This run uses the IHP SG13G2 PDK with a modified .lib file. The gates' delay, capacitance and power values were changed, so the results differ from those of the original IHP SG13G2. The other PDK files (.lef, .gds, wire RC) are unchanged.

==> src/rtl/alu_issue_unit.sv <==
// ---------------------------------------------------------------------------
// alu_issue_unit
//
// Purpose:
//   Small issue/sequencing unit that sits in front of an external 8-bit ALU.
//   It holds a 4x8 register file (R0..R3). It accepts one instruction at a
//   time and snapshots both operands at accept. It drives the ALU for one
//   EXEC cycle, or for several cycles when repeated shifts are enabled. It
//   captures the ALU result and flags, then writes them back in a WB cycle
//   that raises a one-cycle done pulse.
//
// Optional feature:
//   ALU_ISSUE_REPEAT_EN - when defined, shift ops (10/11) run
//   max(instr_count,1) EXEC passes. Each pass feeds its result back as the
//   next alu_a. When undefined, instr_count is ignored and every op is a
//   single pass.
//
// Ports:
//   clk, reset               - clock, synchronous active-high reset
//   instr_valid/instr_ready  - instruction handshake (ready only in IDLE)
//   instr_op/rd/rs/count     - opcode, dest/first operand, second operand,
//                              shift repeat count
//   load_valid/addr/data     - direct register-file write port
//   alu_select/alu_a/alu_b   - drive to external ALU (zero outside EXEC)
//   alu_result + 4 flags     - returned from external ALU
//   flags                    - registered {C,V,Z,N}
//   done                     - one-cycle pulse in the WB cycle
//   rd_addr/rd_data          - combinational register-file read port
// ---------------------------------------------------------------------------
module alu_issue_unit (
  input  logic       clk,
  input  logic       reset,
  input  logic       instr_valid,
  output logic       instr_ready,
  input  logic [1:0] instr_op,
  input  logic [1:0] instr_rd,
  input  logic [1:0] instr_rs,
  input  logic [2:0] instr_count,
  input  logic       load_valid,
  input  logic [1:0] load_addr,
  input  logic [7:0] load_data,
  output logic [1:0] alu_select,
  output logic [7:0] alu_a,
  output logic [7:0] alu_b,
  input  logic [7:0] alu_result,
  input  logic       alu_carry,
  input  logic       alu_overflow,
  input  logic       alu_zero,
  input  logic       alu_negative,
  output logic [3:0] flags,
  output logic       done,
  input  logic [1:0] rd_addr,
  output logic [7:0] rd_data
);

  typedef enum logic [1:0] {
    IDLE = 2'd0,
    EXEC = 2'd1,
    WB   = 2'd2
  } state_t;

  state_t     state;
  state_t     state_next;

  logic [7:0] regs [4];
  logic [1:0] op_q;
  logic [1:0] rd_q;
  logic [7:0] a_q;
  logic [7:0] b_q;
  logic [7:0] result_q;
  logic [3:0] flags_cap;
  logic [3:0] flags_q;
  logic       accept;

`ifdef ALU_ISSUE_REPEAT_EN
  logic [2:0] count_q;
  logic       repeat_more;

  // Another pass is needed while more than one pass remains.
  assign repeat_more = (count_q > 3'd1);
`else
  // The repeat count has no function in the single-pass build.
  logic       unused_count;
  assign unused_count = ^instr_count;
`endif

  assign accept  = instr_valid && (state == IDLE);
  assign flags   = flags_q;
  assign rd_data = regs[rd_addr];

  // State register.
  always_ff @(posedge clk) begin
    if (reset) begin
      state <= IDLE;
    end else begin
      state <= state_next;
    end
  end

  // Next-state logic: IDLE -> EXEC on accept. EXEC -> WB after the last
  // pass. WB always returns to IDLE, so throughput is one instruction per
  // 3 cycles.
  always_comb begin
    state_next = state;
    unique case (state)
      IDLE: begin
        if (instr_valid) begin
          state_next = EXEC;
        end
      end
      EXEC: begin
`ifdef ALU_ISSUE_REPEAT_EN
        if (repeat_more) begin
          state_next = EXEC;
        end else begin
          state_next = WB;
        end
`else
        state_next = WB;
`endif
      end
      WB:      state_next = IDLE;
      default: state_next = IDLE;
    endcase
  end

  // Output logic. The ALU bus is quiet outside EXEC. done is masked by
  // reset so that aborting during WB produces no visible pulse.
  always_comb begin
    instr_ready = (state == IDLE);
    alu_select  = 2'b00;
    alu_a       = 8'h00;
    alu_b       = 8'h00;
    done        = (state == WB) && !reset;
    if (state == EXEC) begin
      alu_select = op_q;
      alu_a      = a_q;
      alu_b      = b_q;
    end
  end

  // Datapath. Operands are snapshotted at accept, so later loads cannot
  // disturb an in-flight instruction. The WB write is placed after the load
  // write so that it wins on a same-index collision. Reset has priority over
  // everything, including a same-cycle load.
  always_ff @(posedge clk) begin
    if (reset) begin
      for (int i = 0; i < 4; i++) begin
        regs[i] <= 8'h00;
      end
      op_q      <= 2'b00;
      rd_q      <= 2'b00;
      a_q       <= 8'h00;
      b_q       <= 8'h00;
      result_q  <= 8'h00;
      flags_cap <= 4'h0;
      flags_q   <= 4'h0;
`ifdef ALU_ISSUE_REPEAT_EN
      count_q   <= 3'd0;
`endif
    end else begin
      if (accept) begin
        op_q <= instr_op;
        rd_q <= instr_rd;
        a_q  <= regs[instr_rd];
        b_q  <= regs[instr_rs];
`ifdef ALU_ISSUE_REPEAT_EN
        // Shifts run max(count,1) passes; add/sub always run one.
        if (instr_op[1] && (instr_count != 3'd0)) begin
          count_q <= instr_count;
        end else begin
          count_q <= 3'd1;
        end
`endif
      end

      if (state == EXEC) begin
        // Capture every pass; the final pass leaves the values used at WB.
        result_q  <= alu_result;
        flags_cap <= {alu_carry, alu_overflow, alu_zero, alu_negative};
`ifdef ALU_ISSUE_REPEAT_EN
        a_q <= alu_result;
        if (repeat_more) begin
          count_q <= count_q - 3'd1;
        end
`endif
      end

      if (load_valid) begin
        regs[load_addr] <= load_data;
      end

      if (state == WB) begin
        regs[rd_q] <= result_q;
        flags_q    <= flags_cap;
      end
    end
  end

endmodule

==> config.mk <==
export PLATFORM = ihp-sg13g2
export DESIGN_NAME = alu_issue_unit
export DESIGN_NICKNAME = d
export VERILOG_FILES = /design/src/rtl/alu_issue_unit.sv
export SDC_FILE = /design/constraint.sdc
export NUM_CORES = 1
export LEC_CHECK = 0
export BUFFER_PORTS_ARGS = -buffer_cell sg13g2_buf_2
export CAP_MARGIN = 20
export CORE_ASPECT_RATIO = 1.75
export CORE_MARGIN = 30
export CORE_UTILIZATION = 50
export DETAILED_ROUTE_END_ITERATION = 10
export HOLD_SLACK_MARGIN = 0.1
export LIB_FILES = /design/modified/sg13g2_stdcell_typ_1p20V_25C.lib
export PLACE_DENSITY = 0.73
export SLEW_MARGIN = 40
export SYNTH_ARGS = -nofsm -noshare
export SYNTH_HDL_FRONTEND = slang
export SYNTH_SLANG_ARGS = --single-unit
==> constraint.sdc <==
create_clock -name clk -period 1.85 [get_ports clk]
set_input_delay 0.4625 -clock clk [delete_from_list [all_inputs] [get_ports clk]]
set_output_delay 0.4625 -clock clk [all_outputs]
set_load 0.01 [all_outputs]
==> ihp-sg13g2_excerpts/config.mk <==
# Excerpt of ihp-sg13g2/config.mk
# A value set with ?= is a default, which the design's own settings replace.
export DONT_USE_CELLS += \
sg13g2_lgcp_1 \
sg13g2_sighold \
sg13g2_slgcp_1 \
sg13g2_dfrbp_2
export IO_PLACER_V ?= Metal2
export IO_PLACER_H ?= Metal3
export MIN_ROUTING_LAYER    ?= Metal2
export MAX_ROUTING_LAYER    ?= Metal5
==> ihp-sg13g2_excerpts/tech.lef <==
# Excerpt of ihp-sg13g2/lef/sg13g2_tech.lef
LAYER Metal1
  TYPE ROUTING ;
  DIRECTION HORIZONTAL ;
  PITCH 0.42 ;
  WIDTH 0.16 ;
END Metal1
LAYER Metal2
  TYPE ROUTING ;
  DIRECTION VERTICAL ;
  PITCH 0.48 ;
  WIDTH 0.20 ;
END Metal2
LAYER Metal3
  TYPE ROUTING ;
  DIRECTION HORIZONTAL ;
  PITCH 0.42 ;
  WIDTH 0.20 ;
END Metal3
LAYER Metal4
  TYPE ROUTING ;
  DIRECTION VERTICAL ;
  PITCH 0.48 ;
  WIDTH 0.20 ;
END Metal4
LAYER Metal5
  TYPE ROUTING ;
  DIRECTION HORIZONTAL ;
  PITCH 0.42 ;
  WIDTH 0.20 ;
END Metal5
# Excerpt of ihp-sg13g2/lef/sg13g2_stdcell.lef
SITE CoreSite
  CLASS CORE ;
  SIZE 0.48 BY 3.78 ;
END CoreSite
==> ihp-sg13g2_excerpts/setRC.tcl <==
# Excerpt of ihp-sg13g2/setRC.tcl
# kohm/um and pF/um, for estimates until the routed wires are extracted.
set_layer_rc -layer Metal2 -resistance 2.53519E-03 -capacitance 1.69121E-04
set_layer_rc -layer Metal3 -resistance 1.54329E-03 -capacitance 1.82832E-04
set_layer_rc -layer Metal4 -resistance 6.31424E-04 -capacitance 1.66454E-04
set_layer_rc -layer Metal5 -resistance 6.84051E-04 -capacitance 8.57431E-05
set_wire_rc -signal -resistance 2.07259E-03 -capacitance 1.73072E-04
set_wire_rc -clock -resistance 2.48603E-03 -capacitance 1.44812E-04
==> ihp-sg13g2_excerpts/modified/cells.lib <==
/* Modified .lib (not the original IHP SG13G2 values) */
/* An excerpt, not the whole library; the values are the modified ones that the flow read. Cells:
   for some kinds of gate, the type with the most total area after synthesis of the first run. Some
   cells of the worst setup path after synthesis of the first run are included. Some of that path's
   arcs have their delay table, with only the index points near the path's slews and loads. Where
   several tables fit an arc's edges, the slowest sets its delay; tables that set no delay on this
   path are left out. Further tables are examples, with their first few index points only. Other
   cells, attributes and tables are omitted. */
/* /design/modified/sg13g2_stdcell_typ_1p20V_25C.lib (modified) */
library (sg13g2_stdcell_typ_1p20V_25C) {
  delay_model : table_lookup;
  capacitive_load_unit (1,pf);
  leakage_power_unit : "1pW";
  time_unit : "1ns";
  voltage_unit : "1V";
  input_threshold_pct_fall : 50;
  input_threshold_pct_rise : 50;
  nom_voltage : 1.2;
  output_threshold_pct_fall : 50;
  output_threshold_pct_rise : 50;
  slew_lower_threshold_pct_fall : 20;
  slew_lower_threshold_pct_rise : 20;
  slew_upper_threshold_pct_fall : 80;
  slew_upper_threshold_pct_rise : 80;
  power_lut_template (POWER_7x7ds1) {
    variable_1 : input_transition_time;
    variable_2 : total_output_net_capacitance;
  }
  lu_table_template (TIMING_DELAY_7x7ds1) {
    variable_1 : input_net_transition;
    variable_2 : total_output_net_capacitance;
  }
  power_lut_template (passive_POWER_7x1ds1) {
    variable_1 : input_transition_time;
  }
  cell (sg13g2_a21oi_1) {
    area : 9.072;
    cell_leakage_power : 88.1473;
    pin (Y) {
      direction : "output";
      function : "!((A1*A2)+B1)";
      timing () {
        related_pin : "A1";
        timing_sense : negative_unate;
        timing_type : combinational;
        cell_rise (TIMING_DELAY_7x7ds1) {
          index_1 ("0.0186, 0.0966");
          index_2 ("0.001, 0.0234, 0.039");
          values ( \
            "0.0469102, 0.178703, 0.268736", \
            "0.0726478, 0.211162, 0.301619" \
          );
        }
      }
      internal_power () {
        related_pin : "B1";
        rise_power (POWER_7x7ds1) {
          index_1 ("0.0186, 0.0966, 0.174");
          index_2 ("0.001, 0.0234");
          values ( \
            "0.00257959, 0.00309428", \
            "0.00251122, 0.00280801", \
            "0.00268836, 0.00271996" \
          );
        }
      }
    }
    pin (A1) {
      direction : "input";
      capacitance : 0.00379754;
    }
    pin (A2) {
      direction : "input";
      capacitance : 0.00384236;
    }
    pin (B1) {
      direction : "input";
      capacitance : 0.00362665;
    }
  }
  cell (sg13g2_and2_1) {
    area : 9.072;
    cell_leakage_power : 68.805;
    pin (X) {
      direction : "output";
      function : "(A*B)";
      timing () {
        related_pin : "A";
        timing_sense : positive_unate;
        timing_type : combinational;
        cell_rise (TIMING_DELAY_7x7ds1) {
          index_1 ("0.0186, 0.0966");
          index_2 ("0.001, 0.0234, 0.039");
          values ( \
            "0.0563529, 0.11482, 0.151967", \
            "0.0837141, 0.143008, 0.180091" \
          );
        }
      }
    }
    pin (A) {
      direction : "input";
      capacitance : 0.0029748;
    }
    pin (B) {
      direction : "input";
      capacitance : 0.00296726;
    }
  }
  cell (sg13g2_buf_1) {
    area : 7.2576;
    cell_leakage_power : 45.23;
    pin (X) {
      direction : "output";
      function : "A";
    }
    pin (A) {
      direction : "input";
      capacitance : 0.00205968;
    }
  }
  cell (sg13g2_buf_2) {
    area : 9.072;
    pin (X) {
      direction : "output";
      function : "A";
      timing () {
        related_pin : "A";
        timing_sense : positive_unate;
        timing_type : combinational;
        cell_rise (TIMING_DELAY_7x7ds1) {
          index_1 ("0.0186, 0.0966, 0.174");
          index_2 ("0.0468, 0.078, 0.1296, 0.216");
          values ( \
            "0.0820313, 0.110479, 0.157247, 0.235505", \
            "0.10707, 0.135486, 0.182222, 0.260329", \
            "0.123779, 0.152238, 0.199032, 0.277167" \
          );
        }
      }
    }
    pin (A) {
      direction : "input";
      capacitance : 0.00238353;
    }
  }
  cell (sg13g2_dfrbpq_1) {
    area : 48.9888;
    cell_leakage_power : 342.046;
    pin (Q) {
      direction : "output";
      function : "IQ";
      timing () {
        related_pin : "CLK";
        timing_sense : non_unate;
        timing_type : rising_edge;
        cell_rise (TIMING_DELAY_7x7ds1) {
          index_1 ("0.0186, 0.0966");
          index_2 ("0.001, 0.0234");
          values ( \
            "0.114108, 0.161736", \
            "0.141535, 0.189582" \
          );
        }
      }
    }
    pin (CLK) {
      direction : "input";
      capacitance : 0.00310204;
      internal_power () {
        rise_power (passive_POWER_7x1ds1) {
          index_1 ("0.0186, 0.0966, 0.174");
          values ( \
            "0.0119305, 0.0115133, 0.0115419" \
          );
        }
      }
    }
    pin (D) {
      direction : "input";
      capacitance : 0.00158997;
    }
    pin (RESET_B) {
      direction : "input";
      capacitance : 0.00569706;
    }
    ff (IQ,IQN) {
      clear : "RESET_B'";
      clocked_on : "CLK";
      next_state : "D";
    }
  }
  cell (sg13g2_inv_1) {
    area : 5.4432;
    cell_leakage_power : 38.432;
    pin (Y) {
      direction : "output";
      function : "!(A)";
      timing () {
        related_pin : "A";
        timing_sense : negative_unate;
        timing_type : combinational;
        cell_rise (TIMING_DELAY_7x7ds1) {
          index_1 ("0.0186, 0.0966");
          index_2 ("0.001, 0.0234, 0.039");
          values ( \
            "0.0201534, 0.083199, 0.125574", \
            "0.0390367, 0.124831, 0.168895" \
          );
        }
      }
    }
    pin (A) {
      direction : "input";
      capacitance : 0.0031542;
    }
  }
  cell (sg13g2_mux4_1) {
    area : 38.1024;
    cell_leakage_power : 265.036;
    pin (X) {
      direction : "output";
      function : "(A0*(!S0*!S1))+(A1*(S0*!S1))+(A2*(!S0*S1))+(A3*(S0*S1))";
      timing () {
        related_pin : "S0";
        timing_sense : negative_unate;
        timing_type : combinational;
        when : "(A2 * !A3 * S1)";
        cell_fall (TIMING_DELAY_7x7ds1) {
          index_1 ("0.0966, 0.174, 0.3294");
          index_2 ("0.001, 0.0234");
          values ( \
            "0.257871, 0.346754", \
            "0.285654, 0.37444", \
            "0.326533, 0.415109" \
          );
        }
      }
      internal_power () {
        related_pin : "S1";
        rise_power (POWER_7x7ds1) {
          index_1 ("0.0186, 0.0966");
          index_2 ("0.001, 0.0234, 0.039");
          values ( \
            "0.00609791, 0.00634325, 0.00638072", \
            "0.00633849, 0.00663566, 0.00665518" \
          );
        }
      }
    }
    pin (A0) {
      direction : "input";
      capacitance : 0.00317194;
    }
    pin (A1) {
      direction : "input";
      capacitance : 0.0031461;
    }
    pin (A2) {
      direction : "input";
      capacitance : 0.0031704;
    }
    pin (A3) {
      direction : "input";
      capacitance : 0.0032408;
    }
    pin (S0) {
      direction : "input";
      capacitance : 0.00940361;
    }
    pin (S1) {
      direction : "input";
      capacitance : 0.00572058;
    }
  }
  cell (sg13g2_nand2_1) {
    area : 7.2576;
    cell_leakage_power : 60.1217;
    pin (Y) {
      direction : "output";
      function : "!(A*B)";
      timing () {
        related_pin : "A";
        timing_sense : negative_unate;
        timing_type : combinational;
        cell_rise (TIMING_DELAY_7x7ds1) {
          index_1 ("0.0186, 0.0966, 0.174");
          index_2 ("0.001, 0.0234, 0.039");
          values ( \
            "0.0161298, 0.0616708, 0.0923682", \
            "0.031031, 0.0919542, 0.123747", \
            "0.0384673, 0.115949, 0.151538" \
          );
        }
      }
    }
    pin (A) {
      direction : "input";
      capacitance : 0.00294365;
    }
    pin (B) {
      direction : "input";
      capacitance : 0.00303768;
    }
  }
  cell (sg13g2_nor2_1) {
    area : 7.2576;
    cell_leakage_power : 45.6079;
    pin (Y) {
      direction : "output";
      function : "!(A+B)";
      timing () {
        related_pin : "A";
        timing_sense : negative_unate;
        timing_type : combinational;
        cell_rise (TIMING_DELAY_7x7ds1) {
          index_1 ("0.0186, 0.0966, 0.174");
          index_2 ("0.001, 0.0234, 0.039");
          values ( \
            "0.0322999, 0.133146, 0.202276", \
            "0.0505202, 0.157111, 0.226473", \
            "0.0604204, 0.178021, 0.248268" \
          );
        }
      }
    }
    pin (A) {
      direction : "input";
      capacitance : 0.00304068;
    }
    pin (B) {
      direction : "input";
      capacitance : 0.00291906;
    }
  }
  cell (sg13g2_o21ai_1) {
    area : 9.072;
    cell_leakage_power : 59.5208;
    pin (Y) {
      direction : "output";
      function : "!((A1+A2)*B1)";
      timing () {
        related_pin : "A1";
        timing_sense : negative_unate;
        timing_type : combinational;
        cell_rise (TIMING_DELAY_7x7ds1) {
          index_1 ("0.0186, 0.0966");
          index_2 ("0.001, 0.0234");
          values ( \
            "0.0728572, 0.243753", \
            "0.10393, 0.279075" \
          );
        }
      }
    }
    pin (A1) {
      direction : "input";
      capacitance : 0.00384357;
    }
    pin (A2) {
      direction : "input";
      capacitance : 0.00380828;
    }
    pin (B1) {
      direction : "input";
      capacitance : 0.00365898;
    }
  }
  cell (sg13g2_or2_1) {
    area : 9.072;
    cell_leakage_power : 99.9586;
    pin (X) {
      direction : "output";
      function : "(A+B)";
      timing () {
        related_pin : "A";
        timing_sense : positive_unate;
        timing_type : combinational;
        cell_rise (TIMING_DELAY_7x7ds1) {
          index_1 ("0.0186, 0.0966");
          index_2 ("0.001, 0.0234");
          values ( \
            "0.0360747, 0.0782982", \
            "0.0598595, 0.102418" \
          );
        }
      }
    }
    pin (A) {
      direction : "input";
      capacitance : 0.00313531;
    }
    pin (B) {
      direction : "input";
      capacitance : 0.00291734;
    }
  }
  cell (sg13g2_tiehi) {
    area : 7.2576;
    cell_leakage_power : 25.5491;
    pin (L_HI) {
      direction : "output";
      function : "1";
    }
  }
}
# results with the modified .lib
; Yosys cells after proc, flatten, opt, wreduce, memory -nomap -nowiden
; Memory sizes are Yosys's and may differ from the RTL's. A register that Yosys moved wholly into a read port is not among the register bits.
; Cells that the tools add are included.
[totals]
regBits = 22
ramBits = 32
input_bits = 37
out_inout_bits = 32
word_cells = 35
mem_count = 1
[classes]
eq_ne = 3
n_mux = 19
reduce_logical = 6
[mem_list]
columns = name, words, word_bits, read_ports, rd_ports_with_merged_regs, wr, line
row1 = regs, 4, 8, 3, 2, 4, 65  ; logic [7:0] regs [4];
[op_table]
columns = op, count
row1 = two-way mux 8 bit, 4
row2 = OR reduction 8 bit, 2
row3 = two-way mux 1 bit, 10
row4 = two-way mux 2 bit, 4
row5 = case mux 2 bit (2 select lines), 1
row6 = equality test 2 x 1 -> 1 bit (second input constant), 1
row7 = equality test 2 bit (second input constant), 1
row8 = logical AND 1 bit, 2
row9 = logical NOT 2 bit, 1
row10 = inequality test 2 bit (second input constant), 1
row11 = logical NOT 1 bit, 1

; Logic depth before layout (Yosys ltp)
; Gate-level depths: netlist of the first run.
[logic_depth]
word_depth = 6
mapped_depth = 7
ltp_nobuf = 4

; Worst setup path after synthesis of the first run
; No wires, ideal clock.
[synth_path]
kind = input to output
from = input rd_addr[0]
to = output rd_data[0]
arrival_time_ns = 0.881
required_time_ns = 1.387
setup_slack_ns = 0.507
cell_stages = 2
path_buffers = 1
cell_sequence = buf_2 -> mux4_1
[synth_between]
elab_chain_cells = 1
[synth_lines]
columns = item, line
row1 = from (decl), 52  ; input logic [1:0] rd_addr,
row2 = memory read (4 x 8 bit), n/a
row3 = to (decl), 53  ; output logic [7:0] rd_data
; No other way between the ends.

; Worst setup path in the final report of the first run
[layout_path]
from = input rd_addr[0]
to = output rd_data[4]
; Same word-level chain as after synthesis.

; Cells and area after synthesis of the first run, for the excerpt's cell types
[synth_cells_by_type]
columns = cell, count, total_area_um2
row1 = dfrbpq_1, 70, 3429.2
row2 = mux4_1, 24, 914.5
row3 = a21oi_1, 52, 471.7
row4 = nand2_1, 46, 333.8
row5 = and2_1, 34, 308.4
row6 = nor2_1, 36, 261.3
row7 = buf_1, 19, 137.9
row8 = buf_2, 8, 72.6
row9 = o21ai_1, 8, 72.6
row10 = inv_1, 8, 43.5
row11 = or2_1, 1, 9.1
row12 = tiehi, 1, 7.3
row13 = other types (14), 91, 1206.6
row14 = total, 398, 7268.5

; Cell delays on the worst setup path before layout of the first run
; No wires, ideal clock.
[synth_launch]
kind = input to output
input_arrival_ns = 0.4625
[synth_path_arcs]
columns = cell, pins, edges, in_slew_ns, load_pF, arc_delay_ns, out_arrival_ns
row1 = buf_2, A -> X, rise -> rise, 0.0000, 0.0897, 0.1151, 0.5776
row2 = mux4_1, S0 -> X, rise -> fall, 0.1239, 0.0100, 0.3034, 0.8810
[synth_path_end]
arrival_time_ns = 0.8810
required_time_ns = 1.3875
setup_slack_ns = 0.5066

# results with the modified .lib
==> summary.md, run 1 <==
| Metric | Value |
|---|---|
| Post-CTS Hold Buffers | 0 |
| Area share of and/or/nand/nor cells after synthesis | 18.30% |
| Slack of the critical path | 0.3870 ns |
| I/O pin cnt | 69 |
| Total GRT Usage | 5.862% |
| Reg2reg path depth | 6 |
| Inst Count DP | 527 |
| Synth cell types | 26 |
| Wire length per cell | 24.46 um |
| Clock Latency Late Sink | 0.17 ns |
| ANT cells | 0 |
| WHS Path Cells | 2 |
| Final setup viols | 0 |
| Violated checks | max-fanout violations |
| CTS tree | done |
| Synthesized instance count | 398 |
| Placer congestion estimate | 0.5221 |
| Root Buffer | buf_8 |
| Post-CTS Resized | 0 |
| Relative slew slack | a little over four fifths |
| Clock Pin Slew Worst Setup and Hold Paths | 0.02 ns |
| Syn Area/Cell | 18.26 um2 |
| Die area | 33170 um2 |
| P_leak | 184.3 nW |
| XOR/XNOR share of the synthesized area | 0% |
| Share of the synthesized area in the top cell type | between 40 and 50% |
| Port-buffer cells | 65 |
| Setup TNS | 0 ns |
| Max-cap violations | 0 |
| Layout area overhead | 24.09% |
| Layout cell share with drive strength beyond 1 | ~16% |
| Grt ovf | 0 |
| Clock skew | 0.004149 ns |
| Final hold violations | 0 |
| Largest family of logic cells by synthesized area | multiplexers |
| Fmax | 0.6836 GHz |
| # DRC | 0 |
| Post-synthesis compound-gate area fraction | 10.48% |
| Kind of critical path | in -> out |
| TritonRoute pass-1 iters | 4 |
| Critical path launch point type | input pin |
| Worst EP arrival | 1.00 ns |
| Final Cycle Share | between 70% and 80% |
| #FFs+latches synth | 70 |
| Via density | 5.404 |
| Total CTS buffers | 17 |
| DRT antenna net count | 0 |
| Chip height | 219.5 um |
| Least-Margin Pin Slew | 0.4040 ns |
| Peak VDD IR | 0.005287 V |
| Post-Syn Area | 7268 um2 |
| Core area | 14400 um2 |
| Finished Layout Cells | 554 |
| First-pass GRT wire length | 20.87 mm |
| Fin util | between 60% and 70% |
| Pre-CTS WS | 0.3859 ns |
| Fin crit period | 1.463 ns |
| Yosys warnings | 1 |
| FP Rows | 42 |
| RSZ-0062 raised after global routing | no |
| Final #Nets | 583 |
| Initial Util | about half |
| Pins over their slew limit | 0 |
| Dominant cell type by area after synthesis | dfrbpq_1 |
| Worst hold path type | reg -> reg |
| Register area share after synthesis | 47.18% |
| Setup Buffers After CTS | 0 |
| DR vias | 2994 |
| Area contributors post-synth | dfrbpq_1 (47%), mux4_1 (13%), a21oi_1 (6.5%) |
| Mux share of post-synthesis cell area | 18.57% |
| Num tapcells | 0 |
| Pins over their fanout limit | 1 |
| Detailed Route Iter0 Violations | roughly 120 |
| P per Cell Area | 444.6 nW/um2 |
| Post-Route WL | 13.55 mm |
| Worst EP required | 1.39 ns |
| Filler cells | 759 |
| Largest net degree at the start of global routing | 17 |
| Htree depth | 4 |
| Vias in the first global route | about 3200 |
| Status | finished, violations left |
| Number of antenna violations at the first check in global routing | 0 |
| Worst Setup End Kind | output pin |
| Post-DP HPWL | approximately 11 mm |
| Clock Path Buffers | 2 |
| Die width | between 150 and 200 um |
| Sink count of the clock tree | 70 |
| CP Max Fanout | 8 |
## layer usage
metal | global-route usage (%) | wire [um] | part of all wire (%)
Metal2 | 15.52 | 7815 | 58
Metal3 | 8.622 | 5396 | 40
Metal4 | 0 | 337 | 2.5
Metal5 | 0 | 0 | 0
## cells by family after synthesis
family,count (synthesis)
other cells,1
mux,48
simple gates,161
flops,70
buf+inv,41
compound gates,77
## report_power, final
| part | total [mW] | switching, mW | internal [mW] |
|---|---|---|---|
| logic | 0.264 | 0.137 | 0.127 |
| registers | 2.34 | 0.0377 | 2.31 |
| clock network | 1.40 | 0.531 | 0.872 |
| total | 4.01 | 0.705 | 3.30 |
## cells in the final DEF, fill, tap and decap left out, drive strengths merged, types with 2 or more instances in the layout
cell      n
o21ai     8
dfrbpq   70
buf     110
inv      18
a21oi    53
tiehi    70
nand2b   26
and2     34
a21o     16
nand3     7
nand3b    2
mux4     24
nor2b     4
mux2     24
nand2    47
nor2     38
## metrics by stage
step           cell area [um2]  total power [mW]  hold WS (ns)
4_1_cts                   9019             4.042        0.2296
6_report                  9019             4.010        0.2277
3_5_place_dp              8216             2.619        0.2264
2_1_floorplan             7769             2.551        0.2082
3_3_place_gp              8216             2.609        0.2192
5_1_grt                   9019             4.137        0.2411
## flip-flops by register name (all words and copies together) (netlist names)
name,flops
state,2
flags_cap,4
a_q,8
flags,4
result_q,8
rd_q,2
regs,32
b_q,8
op_q,2
## synth_stat cells
library cell,number
a21o_1,16
a21oi_1,52
a21oi_2,1
and2_1,34
and4_1,1
buf_1,19
buf_16,1
buf_2,8
buf_4,3
buf_8,2
dfrbpq_1,70
inv_1,8
mux2_1,24
mux4_1,24
nand2_1,46
nand2_2,1
nand2b_1,26
nand3_1,7
nand3b_1,2
nor2_1,36
nor2_2,2
nor2b_1,4
nor3_1,1
o21ai_1,8
or2_1,1
tiehi,1
## worst max-delay path, cell delays in order
cell and delay, ns:
buf_2 0.14, mux4_1 0.33, buf_2 0.07
## worst paths after layout
path | startpoint | to | slack [ns]
worst min register to register | op_q[0] | op_q[0] | 0.23
worst min-delay path | op_q[0] | op_q[0] | 0.23
worst max register to register | state[1] | b_q[2] | 0.89
worst max-delay path | rd_addr[0] | rd_data[4] | 0.39
## cell type report
class	count	area (um2)	area share, %
multi-input cells	286	3442	38.16
repair buffers	93	792.9	8.791
tie cells	70	508.0	5.633
clock inverters	10	54.43	0.6035
clock buffers	17	749.3	8.308
flip-flops and latches	70	3429	38.02
inverters	8	43.55	0.4828
Note: power is estimated with default switching activity, not from simulation.
==> inputs of run 2 (changes only) <==
--- a/config.mk
+++ b/config.mk
@@ -13,7 +13,7 @@
 export DETAILED_ROUTE_END_ITERATION = 10
 export HOLD_SLACK_MARGIN = 0.1
 export LIB_FILES = /design/modified/sg13g2_stdcell_typ_1p20V_25C.lib
-export PLACE_DENSITY = 0.73
+export PLACE_DENSITY = 0.76
 export SLEW_MARGIN = 40
 export SYNTH_ARGS = -nofsm -noshare
 export SYNTH_HDL_FRONTEND = slang
==> constraint.sdc (replaced) <==
create_clock -name clk -period 1.2 [get_ports clk]
set_input_delay 0.3 -clock clk [delete_from_list [all_inputs] [get_ports clk]]
set_output_delay 0.3 -clock clk [all_outputs]
set_load 0.01 [all_outputs]
# results with the modified .lib
==> summary.md, run 2 (synthesis results as in run 1) <==
| Metric | Value |
|---|---|
| Die area | 33170 um2 (unchanged) |
| P per Cell Area | 681.0 nW/um2 (+53%) |
| Initial Util | 50.47% (unchanged) |
| Final setup viols | 0 (unchanged) |
| Setup Buffers After CTS | 0 (unchanged) |
| P_leak | 185.4 nW (+0.60%) |
| Num tapcells | 0 (unchanged) |
| Clock skew | 0.01117 ns (+0.007024 ns) |
| Inst Count DP | 533 (+1.1%) |
| Max-cap violations | 0 (unchanged) |
| Total GRT Usage | 6.100% (+0.24 points) |
| Finished Layout Cells | 560 (+1.1%) |
| Fin crit period | 1.099 ns |
| Largest net degree at the start of global routing | 17 (unchanged) |
| Final hold violations | 0 (unchanged) |
| Status | finished, violations left |
| Biggest register | regs |
| CP Max Fanout | 8 (unchanged) |
| Reg2reg start | state[0] |
| FP Rows | 42 (unchanged) |
| Max reg flops | 32 (unchanged) |
| Post-CTS Resized | 0 (unchanged) |
| Clock Path Buffers | 2 (unchanged) |
| Chip height | 219.5 um (unchanged) |
| Worst Setup End Kind | output pin |
| CTS tree | done |
| Htree depth | 4 (unchanged) |
| Most frequent cells in the layout | dfrbpq_1 (70), tiehi (70), buf_2 (66) |
| Design Power | 6.181 mW (+54%) |
| Layout area overhead | 24.86% |
| ANT cells | 0 (unchanged) |
| Violated checks | max-fanout violations |
| Number of antenna violations at the first check in global routing | 0 (unchanged) |
| Post-CTS Hold Buffers | 0 (unchanged) |
| Final #Nets | 589 (+1.0%) |
| Kind of critical path | in -> out |
| Sink count of the clock tree | 70 (unchanged) |
| Critical Path Sink | rd_data[5] |
| Clock Latency Late Sink | 0.18 ns (about the same) |
| Setup TNS | 0 ns (unchanged) |
| I/O pin cnt | 69 (unchanged) |
| Fmax | 0.9100 GHz |
| Wl on Metal2 | 8.123 mm (+3.9%) |
| RSZ-0062 raised after global routing | no |
| Reg2reg path depth | 6 (unchanged) |
| Pins over their fanout limit | 1 (unchanged) |
| Worst hold path type | reg -> reg |
| Wire length on Metal3 | 5.429 mm (+0.61%) |
| Detailed Route Iter0 Violations | 163 (+41%) |
| Core area | 14400 um2 (unchanged) |
| Multi-input logic area | 3446 um2 (+0.11%) |
| Layout cell share with drive strength beyond 1 | 15.89% (+0.37 points) |
| Port-buffer cells | 65 (unchanged) |
| Wire length per cell | 25.03 um (+2.3%) |
| Via density | 5.514 (+2.0%) |
| Vias in the first global route | 3218 (+1.8%) |
| DRT antenna net count | 0 (unchanged) |
| Critical Path Source | rd_addr[0] |
| WHS Path Cells | 2 (unchanged) |
| Least-Margin Pin Slew | 0.2714 ns (-0.1325 ns) |
| Reg2reg setup slack | 0.32 ns (-0.57 ns) |
| Total CTS buffers | 17 (unchanged) |
| Die width | 151.1 um (unchanged) |
| Peak VDD IR | 0.01196 V (+130%) |
| Post-DP HPWL | 11.37 mm (+2.6%) |
| Worst EP arrival | 0.80 ns (-0.20 ns) |
| Placer congestion estimate | 0.5166 (-1.1%) |
| DR vias | 3088 (+3.1%) |
| First-pass GRT wire length | 21.91 mm (+5.0%) |
| Filler cells | 741 (-2.4%) |
| WL Metal4 | 461 um (+37%) |
| Root Buffer | buf_8 |
| Register area | 3429 um2 (unchanged) |
| Post-Route WL | 14.01 mm (+3.4%) |
| Reg2reg end | b_q[6] |
| Critical path launch point type | input pin |
| Clock Pin Slew Worst Setup and Hold Paths | 0.02 ns (about the same) |
| TritonRoute pass-1 iters | 4 (unchanged) |
| Pins over their slew limit | 0 (unchanged) |
| # DRC | 0 (unchanged) |
| Relative slew slack | 89.18% (+5.3 points) |
| Final Cycle Share | 91.57% |
| Worst EP required | 0.90 ns (-0.49 ns) |
| Grt ovf | 0 (unchanged) |
## run 2: cell types whose count changed in the layout (fill, tap and decap cells not counted)
cell,before,now
nor2b_2,0,1
buf_1,28,32
buf_2,65,66
nor2b_1,4,3
buf_4,0,1
## run 2: area by class of cell
cell class              count  share of cell area (%)
inverters                   8                  0.4798
multi-input cells         286                   37.96
clock buffers              17                   8.257
flip-flops and latches     70                   37.78
tie cells                  70                   5.598
clock inverters            10                  0.5998
repair buffers             99                   9.316
## run 2: how the worst min path moves through the flow
stage | from | slack (ns) | to
5_1_grt | alu_result[1] | 0.24 | result_q[1]
3_3_place_gp | flags_cap[3] | 0.22 | flags[3]
2_1_floorplan | flags_cap[3] | 0.21 | flags[3]
3_5_place_dp | flags_cap[3] | 0.22 | flags[3]
6_report | flags_cap[3] | 0.23 | flags[3]
4_1_cts | flags_cap[3] | 0.23 | flags[3]
## run 2: worst max-delay path, cell delays in order
cell and delay [ns]:
buf_2 0.12, buf_1 0.08, mux4_1 0.23, buf_2 0.06
## run 2: per-stage QoR
stage / setup slack, ns / utilization (%) / instance area (um2) / hold WS (ns)
final: 0.1011 / 63.01 / 9076 / 0.2252
after global routing: 0.07200 / 63.01 / 9076 / 0.2385
after CTS: 0.05336 / 62.99 / 9072 / 0.2272
after detailed placement: 0.08551 / 57.41 / 8268 / 0.2244
after global placement: 0.09007 / 57.41 / 8268 / 0.2184
after floorplan: 0.1815 / - / 7769 / 0.2082
## run 2: metal layers
| metal | share of wire (%) | vias to the layer above | global-route usage (%) |
|---|---|---|---|
| Metal1 | - | 1694 | - |
| Metal2 | 58 | 1332 | 16.67 |
| Metal3 | 39 | 62 | 8.459 |
| Metal4 | 3.3 | 0 | 0.1238 |
| Metal5 | 0 | - | 0 |
## run 2: report_power, final
part	total, mW	switching, mW	internal, mW
clock	2.15	0.810	1.34
sequential	3.61	0.0574	3.55
combinational	0.414	0.218	0.197
==> inputs of run 3 (changes only) <==
--- a/config.mk
+++ b/config.mk
@@ -5,15 +5,15 @@
 export SDC_FILE = /design/constraint.sdc
 export NUM_CORES = 1
 export LEC_CHECK = 0
-export BUFFER_PORTS_ARGS = -buffer_cell sg13g2_buf_2
 export CAP_MARGIN = 20
 export CORE_ASPECT_RATIO = 1.75
 export CORE_MARGIN = 30
 export CORE_UTILIZATION = 50
 export DETAILED_ROUTE_END_ITERATION = 10
+export DONT_BUFFER_PORTS = 1
 export HOLD_SLACK_MARGIN = 0.1
 export LIB_FILES = /design/modified/sg13g2_stdcell_typ_1p20V_25C.lib
-export PLACE_DENSITY = 0.76
+export PLACE_DENSITY = 0.67
 export SLEW_MARGIN = 40
 export SYNTH_ARGS = -nofsm -noshare
 export SYNTH_HDL_FRONTEND = slang
==> constraint.sdc (replaced) <==
create_clock -name clk -period 1.3 [get_ports clk]
set_input_delay 0.325 -clock clk [delete_from_list [all_inputs] [get_ports clk]]
set_output_delay 0.325 -clock clk [all_outputs]
set_load 0.01 [all_outputs]
# results with the modified .lib
==> summary.md, run 3 (synthesis results as in run 1) <==
| Metric | Value |
|---|---|
| Clock Pin Slew Worst Setup and Hold Paths | 0.02 ns (about the same) |
| CP cell instances | nor2b_1 -> buf_1 -> and2_1 |
| I/O pin cnt | 69 (unchanged) |
| Switching share of total power | 16.72% (-0.84 points) |
| Sink count of the clock tree | 70 (unchanged) |
| Max-cap violations | 0 (unchanged) |
| RSZ-0062 raised after global routing | no |
| Peak VDD IR | 0.009958 V (-17%) |
| Total net switching power | 0.9380 mW (-14%) |
| Die width | 151.1 um (unchanged) |
| Reg2reg path depth | 5 (-1) |
| Buf/Inv on CP | 1 (-2) |
| Fin crit period | 1.081 ns |
| Num tapcells | 0 (unchanged) |
| Detailed Route Iter0 Violations | 92 (-44%) |
| Biggest register | regs |
| Hold Startpoint | reset |
| Chip height | 219.5 um (unchanged) |
| P per Cell Area | 670.1 nW/um2 (-1.6%) |
| Int Pwr | 4.673 mW (-8.3%) |
| ANT cells | 0 (unchanged) |
| Relative slew slack | 89.42% (+0.25 points) |
| WHS Path Cells | 1 (-1) |
| Filler cells | 749 (+1.1%) |
| Layout cell share with drive strength beyond 1 | 4.574% (-11 points) |
| # DRC | 0 (unchanged) |
| Pins over their fanout limit | 1 (unchanged) |
| Critical path launch point type | flip-flop |
| Least-Margin Pin Slew | 0.2653 ns (-0.006143 ns) |
| Grt ovf | 0 (unchanged) |
| Reg2reg setup slack | 0.39 ns (+0.07 ns) |
| CTS tree | done |
| CP top delay family | simple AND/OR/NAND/NOR gates |
| Wire length per cell | 27.46 um (+9.7%) |
| DR vias | 2779 (-10%) |
| Fmax | 0.9250 GHz |
| FP Rows | 42 (unchanged) |
| Final setup viols | 0 (unchanged) |
| Clock Latency Late Sink | 0.18 ns (about the same) |
| Setup TNS | 0 ns (unchanged) |
| Layout area overhead | 15.20% |
| Crit-path slowest cell | dfrbpq_1 |
| Hold endpoint | op_q[1] |
| Max reg flops | 32 (unchanged) |
| Setup Buffers After CTS | 0 (unchanged) |
| DRT antenna net count | 0 (unchanged) |
| Htree depth | 4 (unchanged) |
| CP max stage delay | 0.19 ns (-0.04 ns) |
| Clock skew | 0.009441 ns (-0.001732 ns) |
| Via density | 5.778 (+4.8%) |
| Final hold violations | 0 (unchanged) |
| Kind of critical path | reg -> out |
| Post-CTS Resized | 0 (unchanged) |
| Most frequent cells in the layout | dfrbpq_1 (70), tiehi (70), a21oi_1 (52) |
| Worst Setup End Kind | output pin |
| Post-DP HPWL | 10.62 mm (-6.6%) |
| P_leak | 202.6 nW (+9.2%) |
| Reg2reg start | state[1] |
| Multi-input logic area | 3442 um2 (-0.11%) |
| Logic pwr share | 5.1% (-1.6 points) |
| Post-CTS Hold Buffers | 0 (unchanged) |
| Final #Nets | 510 (-13%) |
| Vias in the first global route | 2862 (-11%) |
| First-pass GRT wire length | 19.94 mm (-9.0%) |
| Total GRT Usage | 5.761% (-0.34 points) |
| TritonRoute pass-1 iters | 4 (unchanged) |
| Status | finished, violations left |
| Design Power | 5.611 mW (-9.2%) |
| Power share of the sequential group | 59.4% (+1.0 points) |
| Post-Route WL | 13.21 mm (-5.7%) |
| Pins over their slew limit | 0 (unchanged) |
| Final Cycle Share | approximately 83% |
| Worst EP required | 0.98 ns (+0.08 ns) |
| Die area | 33170 um2 (unchanged) |
| Core area | 14400 um2 (unchanged) |
| Total CTS buffers | 17 (unchanged) |
| Violated checks | max-fanout violations |
| Clock Path Buffers | 2 (unchanged) |
| CP Max Fanout | 7 (-1) |
| Worst hold path type | in -> reg |
| Placer congestion estimate | 0.5207 (+0.79%) |
| Number of antenna violations at the first check in global routing | 0 (unchanged) |
| Worst EP arrival | 0.76 ns (-0.04 ns) |
| Reg2reg end | b_q[1] |
| Initial Util | 50.47% (unchanged) |
| Largest net degree at the start of global routing | 53 (+36) |
| Port-buffer cells | 0 (-100%) |
| Clock share of power | 35.4% (+0.5 points) |
| Register area | 3429 um2 (unchanged) |
| Root Buffer | buf_8 |
-- run 3: stage by stage --
stage / setup slack, ns / util [%] / instance area, um2 / cells / hold WS, ns
after global placement: 0.2595 / 52.56 / 7570 / 454 / 0.2133
final: 0.2189 / 58.14 / 8373 / 481 / 0.2004
after global routing: 0.1071 / 58.14 / 8373 / 481 / 0.2054
after floorplan: 0.2315 / - / 7769 / 467 / 0.2082
after CTS: 0.1719 / 58.14 / 8373 / 481 / 0.2077
after detailed placement: 0.2366 / 52.56 / 7570 / 454 / 0.2203
-- run 3: worst register-to-register path: cells and delay by family (launching register included) --
| family | cells | stage delay [ns] |
|---|---|---|
| DFF | 1 | 0.18 |
| and+or+nand+nor | 3 | 0.39 |
| buffers and inverters | 1 | 0.13 |
| AOI/OAI and AO/OA | 1 | 0.13 |
-- run 3: power groups by stage --
stage	Clock (mW)	Combinational, mW	Sequential, mW
after floorplan	0	0.299	3.33
after CTS	2.03	0.289	3.34
after global placement	0	0.283	3.35
final	1.99	0.287	3.34
after global routing	2.12	0.319	3.34
after detailed placement	0	0.287	3.35
-- run 3: per-layer routing --
layer   GRT usage [%]  share of wire [%]  wire [um]
Metal2          15.66                 58       7682
Metal3          8.153                 40       5304
Metal4              0                1.7        222
Metal5              0                  0          0
-- run 3: worst max-delay path by stage --
stage	endpoint	start	slack [ns]	cells after the start
2_1_floorplan	rd_data[0]	rd_addr[0]	0.23	2
3_3_place_gp	regs[0][2]	load_valid	0.26	4
3_5_place_dp	regs[0][7]	load_valid	0.24	4
4_1_cts	alu_select[1]	state[0]	0.17	3
5_1_grt	alu_select[1]	state[0]	0.11	3
6_report	alu_select[1]	state[0]	0.22	3
-- run 3: layout make-up --
cell class / count / share of cell area (%)
Multi-Input combinational cell: 286 / 41.11
Sequential cell: 70 / 40.95
Clock buffer: 17 / 8.949
Tie cell: 70 / 6.067
Timing Repair Buffer: 20 / 1.755
Clock inverter: 10 / 0.6501
Inverter: 8 / 0.5200
